<file path="src/rtl/line_burst_adaptor.sv">
// line_burst_adaptor: runs one 256-bit cache line transfer as a 4-beat 64-bit memory burst (optional watchdog: ADAPTOR_TIMEOUT_EN)
module line_burst_adaptor #(
    parameter int BURST_W = 64,
    parameter int BEATS   = 4,
    parameter int TIMEOUT = 255
) (
    input  logic                       clk,
    input  logic                       rst,
    input  logic                       read_i,
    input  logic                       write_i,
    input  logic [31:0]                address_i,
    input  logic [BURST_W*BEATS-1:0]   line_i,
    output logic [BURST_W*BEATS-1:0]   line_o,
    output logic                       resp_o,
    output logic                       error_o,
    output logic [31:0]                address_o,
    output logic                       read_o,
    output logic                       write_o,
    output logic [BURST_W-1:0]         burst_o,
    input  logic [BURST_W-1:0]         burst_i,
    input  logic                       resp_i
);
    localparam int LINE_W = BURST_W * BEATS;
    localparam int CW     = $clog2(BEATS);

    typedef enum logic [1:0] {IDLE, READ, WRITE, DONE} state_t;

    state_t            state, next;
    logic [CW-1:0]     cnt;
    logic [LINE_W-1:0] wbuf;
    logic              busy, last, abort;

    assign busy = (state == READ) || (state == WRITE);
    assign last = resp_i && (cnt == CW'(BEATS - 1));

`ifdef ADAPTOR_TIMEOUT_EN
    logic [7:0] wd;
    logic       err;

    assign abort   = busy && !resp_i && (wd == 8'(TIMEOUT - 1));
    assign error_o = err;

    // watchdog restarts on every beat and on entry, flags an abort into DONE
    always_ff @(posedge clk) begin
        wd  <= (rst || !busy || resp_i) ? 8'd0 : wd + 8'd1;
        err <= !rst && abort;
    end
`else
    assign abort   = 1'b0;
    assign error_o = 1'b0;
`endif

    // state register
    always_ff @(posedge clk) begin
        state <= rst ? IDLE : next;
    end

    // next-state: write wins over read, a burst ends on its last beat or an abort
    always_comb begin
        next = state;
        case (state)
            IDLE:        next = write_i ? WRITE : (read_i ? READ : IDLE);
            READ, WRITE: next = (last || abort) ? DONE : state;
            default:     next = IDLE;
        endcase
    end

    // outputs decoded from state; the write beat is selected by the beat counter
    always_comb begin
        read_o  = state == READ;
        write_o = state == WRITE;
        resp_o  = state == DONE;
        burst_o = (state == WRITE) ? wbuf[cnt*BURST_W +: BURST_W] : '0;
    end

    // request capture, beat counting and fill-line assembly
    always_ff @(posedge clk) begin
        if (rst) begin
            cnt       <= '0;
            line_o    <= '0;
            wbuf      <= '0;
            address_o <= '0;
        end else begin
            if (state == IDLE && (read_i || write_i))
                address_o <= address_i & ~32'h1f;
            if (state == IDLE && write_i)
                wbuf <= line_i;
            if (busy && resp_i)
                cnt <= cnt + 1'b1;
            else if (state == DONE)
                cnt <= '0;
            if (state == READ && resp_i)
                line_o[cnt*BURST_W +: BURST_W] <= burst_i;
        end
    end
endmodule
</file>
<file path="config.mk">
export PLATFORM = ihp-sg13g2
export DESIGN_NAME = line_burst_adaptor
export DESIGN_NICKNAME = d
export VERILOG_FILES = /design/src/rtl/line_burst_adaptor.sv
export SDC_FILE = /design/constraint.sdc
export NUM_CORES = 1
export LEC_CHECK = 0
export BUFFER_PORTS_ARGS = -buffer_cell sg13g2_buf_1
export CAP_MARGIN = 20
export CORE_ASPECT_RATIO = 1.2
export CORE_MARGIN = 30
export CORE_UTILIZATION = 50
export DETAILED_ROUTE_END_ITERATION = 10
export MAX_ROUTING_LAYER = Metal4
export PLACE_DENSITY = 0.82
export SLEW_MARGIN = 30
export SYNTH_ARGS = -nofsm -noshare
export SYNTH_HDL_FRONTEND = slang
export SYNTH_SLANG_ARGS = --single-unit
</file>
<file path="constraint.sdc">
create_clock -name clk -period 2.27 [get_ports clk]
set_clock_uncertainty 0.1 [all_clocks]
set_input_delay 0.681 -clock clk [delete_from_list [all_inputs] [get_ports clk]]
set_output_delay 0.681 -clock clk [all_outputs]
set_load 0.01 [all_outputs]
</file>
# Yosys cells after proc, flatten, opt, wreduce, memory -nomap -nowiden

Cells that the tools add are included.
W data, S select, Z words.

Flip-flop bits (word level): 543
Input port bits: 357
Output and inout port bits: 356

Mux-type cells: 8
$add $sub $neg: 2
Shift-type cells: 3
Equal/unequal tests: 5
Reduce and logical (&&, ||, !) cells: 10

Operator list:

| cell                        | number |
|---|---|
| $bwmux W256                 | 1 |
| $shift A64 B34 Y256 const A | 1 |
| $shiftx A256 B9 Y64         | 1 |
| $shiftx A64 B34 Y256        | 1 |
| $mux W64                    | 1 |
| $neg A8 Y34                 | 1 |
| $mux W2                     | 4 |
| $eq A2 B2 Y1 const B        | 3 |
| $logic_and A1 B1 Y1         | 5 |
| $pmux W2 S2                 | 1 |
| $add A2 B1 Y2 const B       | 1 |
| $eq A2 B1 Y1 const B        | 1 |
| $logic_not A2 Y1            | 1 |
| $logic_or A1 B1 Y1          | 2 |
| $ne A2 B2 Y1 const B        | 1 |
| $reduce_bool A2 Y1          | 1 |
| $reduce_or A2 Y1            | 1 |
| $mux W1                     | 1 |

# Depth between registers and ports, before layout

Gate-level depths: netlist (run 1).

Word-level depth: 4
Mapped depth: 8
Gate-level depth less buffers: 3

# Least setup slack after synthesis (run 1)

No wires, ideal clock.

Path type: reg2out
Start point: register cnt[0]
End point: output burst_o[13]
Slack: 0.658 ns
Cell stages (with the launch flop): 6
Buffers on the path: 3
Data required time: 1.489 ns
Arrival time: 0.831 ns
Path through: dfrbpq_1 buf_8 buf_8 buf_4 mux4_1 and2_1

Longest elaborated chain between the ends: 2

RTL lines:

| what                     | line | RTL |
|---|---|---|
| start: declaration       | 29   | `logic [CW-1:0] cnt;` |
| start signal: assignment | 89   | `cnt <= cnt + 1'b1;` |
| $shiftx A256 B9 Y64      | 73   | `burst_o = (state == WRITE) ? wbuf[cnt*BURST_W +: BURST_W] : '0;` |
| $mux W64                 | 73   |  |
| end: declaration         | 19   | `output logic [BURST_W-1:0] burst_o,` |

Every way passes these cells.

# Final worst setup path (run 1)

Ends and elaborated chain as after synthesis.

==> run_results.csv, run 1 <==
group,metric,value,unit
clocking,root_buffer,"buf_16",
clocking,htree_levels,4,
run,maxCapViolations,0,
sta,setup_viol,0,
synth,yosysSeqAreaShare,54.7,%
synth,synth_top_cell_by_area,"dfrbpq_1",
floorplanning,start_util,50.3,%
global_route,overflow,0,
floorplanning,fp.dieArea,138000,µm²
synth,ys_ff_latch,543,
layout,fillers,4430,
layout,finalInstanceArea,62400,µm²
pwr,p_per_area,396,nW/µm²
worst_setup_path,start_kind,"register",
worst_setup_path,crit_fanout,7,
sta,min_period,2140,ps
drt,ant_nets,0,
floorplanning,die_y,402,µm
global_route,grt_pass1_wl,193000,µm
worst_setup_path,worst_ep_required_time,1490,ps
sta,max-slew-margin-rel,86.3,%
drt,first_pass_iters,5,
layout,layout-drive-gt1-share,5.62,%
pwr,leakagePower,2580,nW
status,status,"complete, but fails checks",
drt,remaining_drc_errors,0,
pwr,ir_worst_vdd,6.48,mV
synth,synth.cell_area,48600,µm²
worst_hold_path,hold_class,"register to register",
floorplanning,rows,90,
placement,hpwl,112000,µm
clocking,clk_latency,320,ps
global_route,grt_max_degree,17,
floorplanning,nWellTaps,0,
sta,fin_crit_sh,94.1,%
synth,syn_inst,2387,
worst_setup_path,crit_type,"register to output pin",
clocking,cts.sinks,543,
layout,final_nets,4246,
clocking,clockBufferDepth,3,
sta,drv_fanout,1,
worst_setup_path,endpoint_kind,"output pin",
placement,gp_congestion,0.823,
sta,tns,0,ps
synth,synth_top_area_share,54.7,%
drt,postRouteWirelength,137000,µm
synth,synth_cell_types,26,
drt,drt_iter0_drc,1354,
sta,tightest_slew,344,ps
global_route,grt_usage,17.2,%
floorplanning,num_io_pins,713,
placement,port_buffers,701,
worst_setup_path,cpMaxStageDelayCell,"mux4_1",
clocking,clkTransAtPathRegs,20,ps
synth,synth.most_common_cell,"dfrbpq_1",
drt,vias,22600,
worst_setup_path,critical_path.cell_chain,"buf_8, buf_2, mux4_1, and2_1, buf_1",
synth,synthFlopType,"dfrbpq_1",
clocking,numCtsBuffers,85,
synth,syn_area_per_cell,20.4,µm²
synth,synth_common_cells,"dfrbpq_1, nor2b_1, a21oi_1",
layout,area_delta_synth_final,28.3,%
status,failed_checks,"max-fanout violations",
drt,wire_per_inst,35.0,µm
worst_setup_path,r2r-start,"cnt[1]",
sta,maxSlewViolCount,0,
synth,ys_top_cells_by_area,"dfrbpq_1, mux2_1, nor2b_1, a21oi_1, o21ai_1",
synth,yosysWarnings,1,
sta,max_freq,468,MHz
worst_setup_path,max_stage_delay,300,ps
worst_setup_path,crit_start,"cnt[0]",
drt,avgViaCountPerCell,5.78,
worst_setup_path,arrival,1350,ps
global_route,grt_pass1_vias,23200,
sta,hold_violations,0,
clocking,cts_tree,"done",
sta,rsz0062_at_grt,"false",
floorplanning,die_x,345,µm
floorplanning,fp.coreArea,96700,µm²
global_route,antenna_found_initial,3,
placement,placed_area,57900,µm²
worst_hold_path,hold_path.startpoint,"address_o[5]",
## through the flow
stage          setup WS [ps]  total power, mW  hold slack [ps]  instances  util, %
2_1_floorplan            658             15.0              183       2934        -
3_3_place_gp             289             15.5              190       3801     59.9
3_5_place_dp            71.3             15.5              198       3802     59.9
4_1_cts                 25.7             24.6              205       3900     64.5
5_1_grt                 17.7             25.2              217       3903     64.5
6_report                 135             24.7              207       3905     64.5
## per-layer routing
layer	global-route usage [%]	wire length [µm]
Metal2	27.6	63100
Metal3	22.4	69400
Metal4	0.318	4320
Metal5	-	0
## logic make-up after synthesis
group                  count (synthesis)  share of synthesized area [%]
and+or+nand+nor                      686                           12.8
DFF                                  543                           54.7
other                                  2                         0.0299
buffers and inverters                262                           7.13
AOI/OAI and AO/OA                    574                           10.7
muxes                                320                           14.6
## state kept, by name, summed over array words and instances, names as in the netlist
| register | count |
|---|---|
| address_o | 27 |
| cnt | 2 |
| wbuf | 256 |
| line_o | 256 |
| state | 2 |
## power by group
group | total (mW) | switching, mW | internal [mW]
sequential | 13.6 | 0.138 | 13.4
clock | 9.21 | 3.01 | 6.20
combinational | 1.90 | 1.13 | 0.768
total | 24.7 | 4.28 | 20.4
## cells in the final DEF, fill, tap and decap left out, types with 20 or more instances in the layout
master / Yosys / layout
dfrbpq_1: 543 / 541
and2_1: 67 / 67
a21oi_1: 287 / 287
buf_2: 112 / 76
buf_16: 12 / 97
buf_4: 33 / 21
nor2b_1: 323 / 322
mux2_1: 256 / 256
buf_1: 61 / 1010
buf_8: 41 / 20
nand3_1: 285 / 285
mux4_1: 64 / 64
o21ai_1: 286 / 286
tiehi: 1 / 543
## critical path, delay by kind of cell, from the launching register on
family	cells	cell delay (ps)
multiplexers	1	300
flip-flops	1	240
AND/OR/NAND/NOR	1	90
buffers and inverters	3	400
## repair_timing
item | CTS | global route
hold endpoints to repair | 0 | 0
resized for setup | 4 | 7
gates cloned | 0 | 0
setup buffers | 0 | 0
hold buffers | 0 | 0
endpoints found under the setup margin | 26 | 15
## cell type report
cell class              count  area, µm²  share of cell area [%]
clock inverters             1       5.44                 0.00873
clock buffers              97       4400                    7.05
tie cells                 549       3980                    6.39
repair buffers           1127       8800                    14.1
diodes                      5       27.2                  0.0436
multi-input cells        1580      18500                    29.7
inverters                   3       16.3                  0.0262
flip-flops and latches    543      26600                    42.6
## final timing paths
check,end,cells past startpoint,slack [ps]
max,burst_o[13],5,130
min,address_o[5],2,210
max reg2reg,line_o[173],6,660
min reg2reg,address_o[5],2,210
No activity file was read; power rests on OpenSTA's default activity.
==> run 2: changes to the inputs <==
- CTS_BUF_LIST: not set -> sg13g2_buf_8
==> run_results.csv, run 2 (synthesized netlist as in run 1, its figures left out) <==
group,metric,value,unit
status,status,"complete, but fails checks",
status,failed_checks,"max-fanout violations",
pwr,p_per_area,349,nW/µm²
sta,drv_fanout,1,
worst_setup_path,crit_type,"register to output pin",
worst_hold_path,hold_class,"register to register",
clocking,numCtsBuffers,85,
placement,placed_area,57900,µm²
worst_setup_path,worstRegToRegCells,6,
worst_setup_path,crit_fanout,7,
pwr,ir_worst_vdd,6.33,mV
clocking,cts_tree,"done",
sta,maxSlewViolCount,0,
layout,mostFrequentLayoutCells,"buf_1, tiehi, dfrbpq_1",
worst_setup_path,path_buf_inv,3,
floorplanning,fp.coreArea,96700,µm²
layout,largestRegisters,"line_o: 256 flops, wbuf: 256 flops, address_o: 27 flops",
clocking,cts.sinks,543,
worst_setup_path,regToRegSetupSlack,550,ps
placement,place_ws,71.3,ps
global_route,grt_usage,16.7,%
worst_hold_path,holdPathEnd,"address_o[5]",
placement,hpwl,112000,µm
drt,postRouteWirelength,133000,µm
worst_setup_path,crit_top_cell,"buf_1",
floorplanning,rows,90,
clocking,clkTransAtPathRegs,30,ps
drt,avgViaCountPerCell,5.67,
global_route,grt_pass1_vias,22900,
drt,vias,22200,
drt,first_pass_iters,5,
drt,route.metal3.wl,68500,µm
worst_setup_path,endpoint_kind,"output pin",
placement,port_buffers,701,
drt,drt_iter0_drc,1243,
layout,finalInstanceArea,60300,µm²
global_route,grt_pass1_wl,187000,µm
placement,gp_congestion,0.823,
sta,setup_viol,0,
layout,fillers,4726,
drt,remaining_drc_errors,0,
clocking,root_buffer,"buf_8",
sta,fin_crit_sh,94.3,%
sta,min_period,2140,ps
worst_setup_path,cpMaxStageDelayCell,"dfrbpq_2",
floorplanning,fp.dieArea,138000,µm²
floorplanning,die_x,345,µm
worst_setup_path,arrival,1360,ps
pwr,leakagePower,2620,nW
worst_setup_path,r2r-start,"cnt[1]",
sta,hold_violations,0,
drt,wl_metal4,3380,µm
drt,routedLengthmetal2,60800,µm
layout,final_common_cell,"buf_1",
worst_setup_path,reg2reg_to,"line_o[169]",
floorplanning,nWellTaps,0,
worst_setup_path,critPathTopFamily,"buffers and inverters",
floorplanning,die_y,402,µm
sta,max_freq,467,MHz
run,maxCapViolations,0,
worst_setup_path,start_kind,"register",
worst_hold_path,min_path_cells,2,
floorplanning,num_io_pins,713,
worst_setup_path,worst_ep_required_time,1490,ps
sta,max-slew-margin-rel,84.9,%
floorplanning,start_util,50.3,%
global_route,antenna_found_initial,3,
clocking,clockBufferDepth,3,
sta,tightest_slew,378,ps
layout,layout-drive-gt1-share,5.64,%
drt,wire_per_inst,34.0,µm
drt,ant_nets,0,
layout,final_nets,4249,
sta,worst_slack,129,ps
sta,tns,0,ps
global_route,grt_max_degree,17,
layout,area_delta_synth_final,24.0,%
worst_hold_path,hold_path.startpoint,"address_o[5]",
sta,rsz0062_at_grt,"false",
global_route,overflow,0,
worst_setup_path,critical_path.cell_chain,"buf_1, buf_1, mux4_1, and2_1, buf_1",
clocking,clk_latency,360,ps
clocking,htree_levels,4,
worst_setup_path,max_stage_delay,250,ps
==> run 2: repair_timing <==
action                                  CTS  global route
hold buffers                              0             0
setup buffers                             0             3
endpoints found under the setup margin   48            49
gates resized for setup                   5            11
==> run 2: worst max path at each step <==
stage                     startpoint          end  slack, ps  cells past startpoint
final                         cnt[1]   burst_o[8]        130                      5
after global routing          cnt[1]   burst_o[8]          8                      5
after CTS                     cnt[1]   burst_o[8]         20                      5
after detailed placement     write_i    wbuf[155]         70                      8
after global placement       write_i    wbuf[155]        290                      7
after floorplan               cnt[0]  burst_o[13]        660                      5
==> run 2: layout make-up <==
| type | count | area, µm² | share of cell area [%] |
|---|---|---|---|
| diodes | 4 | 21.8 | 0.0361 |
| clock buffers | 97 | 2290 | 3.79 |
| clock inverters | 1 | 5.44 | 0.00903 |
| inverters | 3 | 16.3 | 0.0271 |
| multi-input cells | 1580 | 18500 | 30.8 |
| flip-flops and latches | 543 | 26600 | 44.1 |
| tie cells | 549 | 3980 | 6.61 |
| repair buffers | 1130 | 8840 | 14.7 |
==> run 2: metal layers <==
| layer | part of all wire, % | GRT usage [%] | vias up |
|---|---|---|---|
| Metal5 | 0 | - | - |
| Metal4 | 2.5 | 0.282 | 0 |
| Metal3 | 52 | 22.2 | 493 |
| Metal2 | 46 | 26.2 | 10300 |
| Metal1 | - | - | 11400 |
==> run 2: power breakdown <==
part	internal (mW)	switching, mW
registers	13.4	0.135
clock network	3.14	2.46
logic	0.772	1.12
total	17.3	3.71
==> run 2: worst register-to-register path, stage by stage (launching register included) <==
cell and delay [ps]:
dfrbpq_2 250, buf_1 210, nor2b_2 160, nand4_1 350
buf_8 190, buf_2 170, mux2_1 170
==> run 2: per-stage QoR <==
step	cells	hold slack, ps	util [%]	power, mW
final	3907	208	62.4	21.0
after global routing	3906	220	62.4	21.6
after CTS	3900	207	62.3	21.0
after detailed placement	3802	198	59.9	15.5
after global placement	3801	190	59.9	15.5
after floorplan	2934	183	-	15.0
==> run 3: changes to the inputs <==
- CORE_UTILIZATION: 50 -> 30
- PLACE_DENSITY: 0.82 -> 0.56
==> run_results.csv, run 3 (synthesized netlist as in run 1, its figures left out) <==
group,metric,value,unit
global_route,grt_pass1_wl,198000,µm
drt,postRouteWirelength,143000,µm
drt,route.metal3.wl,55100,µm
status,failed_checks,"max-fanout violations",
placement,gp_congestion,0.726,
placement,hpwl,121000,µm
floorplanning,die_y,501,µm
clocking,root_buffer,"buf_8",
pwr,ir_worst_vdd,6.01,mV
drt,wire_per_inst,36.5,µm
layout,layoutNonFillerInstCount,3924,
layout,layout-drive-gt1-share,5.66,%
layout,area_delta_synth_final,24.8,%
sta,drv_fanout,1,
global_route,antenna_found_initial,0,
sta,max_freq,459,MHz
clocking,numCtsBuffers,86,
drt,drt_iter0_drc,1263,
placement,dp_cells,3822,
sta,tightest_slew,380,ps
worst_setup_path,max_stage_delay,310,ps
layout,mostFrequentLayoutCells,"buf_1, tiehi, dfrbpq_1",
worst_setup_path,crit_fanout,6,
sta,max-slew-margin-rel,84.9,%
worst_setup_path,start_kind,"register",
layout,finalInstanceArea,60700,µm²
sta,fin_crit_sh,96.0,%
drt,vias,22200,
floorplanning,num_io_pins,713,
sta,worst_slack,91.5,ps
layout,final_nets,4270,
worst_hold_path,hold_class,"register to register",
worst_setup_path,endpoint_kind,"output pin",
floorplanning,nWellTaps,0,
placement,placed_area,58100,µm²
global_route,overflow,0,
run,maxCapViolations,0,
drt,first_pass_iters,4,
drt,remaining_drc_errors,0,
sta,maxSlewViolCount,0,
placement,port_buffers,701,
floorplanning,fp.coreArea,161000,µm²
clocking,cts_tree,"done",
floorplanning,die_x,428,µm
worst_setup_path,arrival,1400,ps
floorplanning,fp.dieArea,214000,µm²
worst_setup_path,crit_type,"register to output pin",
clocking,clkTransAtPathRegs,30,ps
clocking,cts.sinks,543,
global_route,grt_pass1_vias,23200,
status,status,"complete, but fails checks",
sta,holdWs,203,ps
drt,avgViaCountPerCell,5.65,
sta,tns,0,ps
worst_setup_path,cpMaxStageDelayCell,"mux4_1",
floorplanning,rows,116,
layout,diodes,0,
clocking,clockBufferDepth,3,
floorplanning,start_util,30.2,%
sta,hold_violations,0,
sta,min_period,2180,ps
pwr,leakagePower,6540,nW
sta,rsz0062_at_grt,"true",
global_route,grt_max_degree,17,
drt,routedLengthmetal2,84900,µm
worst_setup_path,critical_path.cell_chain,"buf_8, buf_2, mux4_1, and2_1, buf_1",
drt,ant_nets,0,
clocking,htree_levels,4,
sta,setup_viol,0,
layout,largestRegisters,"line_o: 256 flops, wbuf: 256 flops, address_o: 27 flops",
clocking,clk_latency,400,ps
layout,final_common_cell,"buf_1",
global_route,grt_usage,11.6,%
worst_setup_path,worst_ep_required_time,1490,ps
pwr,p_per_area,351,nW/µm²
placement,place_ws,261,ps
drt,wl_metal4,3070,µm
-- run 3: cell count changes in the layout (fill, tap and decap cells not counted), sizes merged --
cell	delta
antennanp	-4
buf	+21
-- run 3: area by class of cell --
type,instances,area (µm²)
Tie cell,549,3980
Timing Repair Buffer,1150,9220
Sequential cell,543,26600
Clock buffer,98,2310
Multi-Input combinational cell,1580,18600
Clock inverter,1,18.1
Fill cell,10200,100000
Inverter,3,16.3
-- run 3: repair_timing --
| item | CTS | global route |
|---|---|---|
| gates resized for setup | 12 | 28 |
| endpoints found under the setup margin | 57 | 59 |
| setup buffers | 1 | 2 |
| pin swaps | 1 | 2 |
| hold buffers | 0 | 0 |
-- run 3: critical path, delay by kind of cell, from the launching register on --
family                 cells  cell delay [ps]
buffers and inverters      3              370
flip-flops                 1              200
multiplexers               1              310
AND/OR/NAND/NOR            1              110
-- run 3: final timing paths --
check | slack (ps) | to | depth (start not counted) | startpoint
max reg2reg | 520 | wbuf[65] | 9 | state[0]
min | 200 | address_o[15] | 2 | address_o[15]
min reg2reg | 200 | address_o[15] | 2 | address_o[15]
max | 90 | burst_o[2] | 5 | cnt[0]
-- run 3: power breakdown --
| group | internal [mW] | total (mW) | switching, mW |
|---|---|---|---|
| sequential | 13.4 | 13.5 | 0.137 |
| clock | 3.18 | 5.77 | 2.59 |
| combinational | 0.814 | 1.96 | 1.15 |
| total | 17.4 | 21.3 | 3.87 |
-- run 3: per-stage QoR --
step                total power [mW]  utilization, %
floorplan                       15.0               -
global placement                15.6            36.1
detailed placement              15.6            36.1
CTS                             21.4            37.6
global route                    22.0            37.7
finish                          21.3            37.7
-- run 3: per-layer routing --
layer / share of wire [%] / vias to the layer above / track usage, %
Metal1: - / 11400 / -
Metal2: 59 / 10400 / 22.9
Metal3: 39 / 335 / 11.8
Metal4: 2.1 / 0 / 0.210
Metal5: 0 / - / -
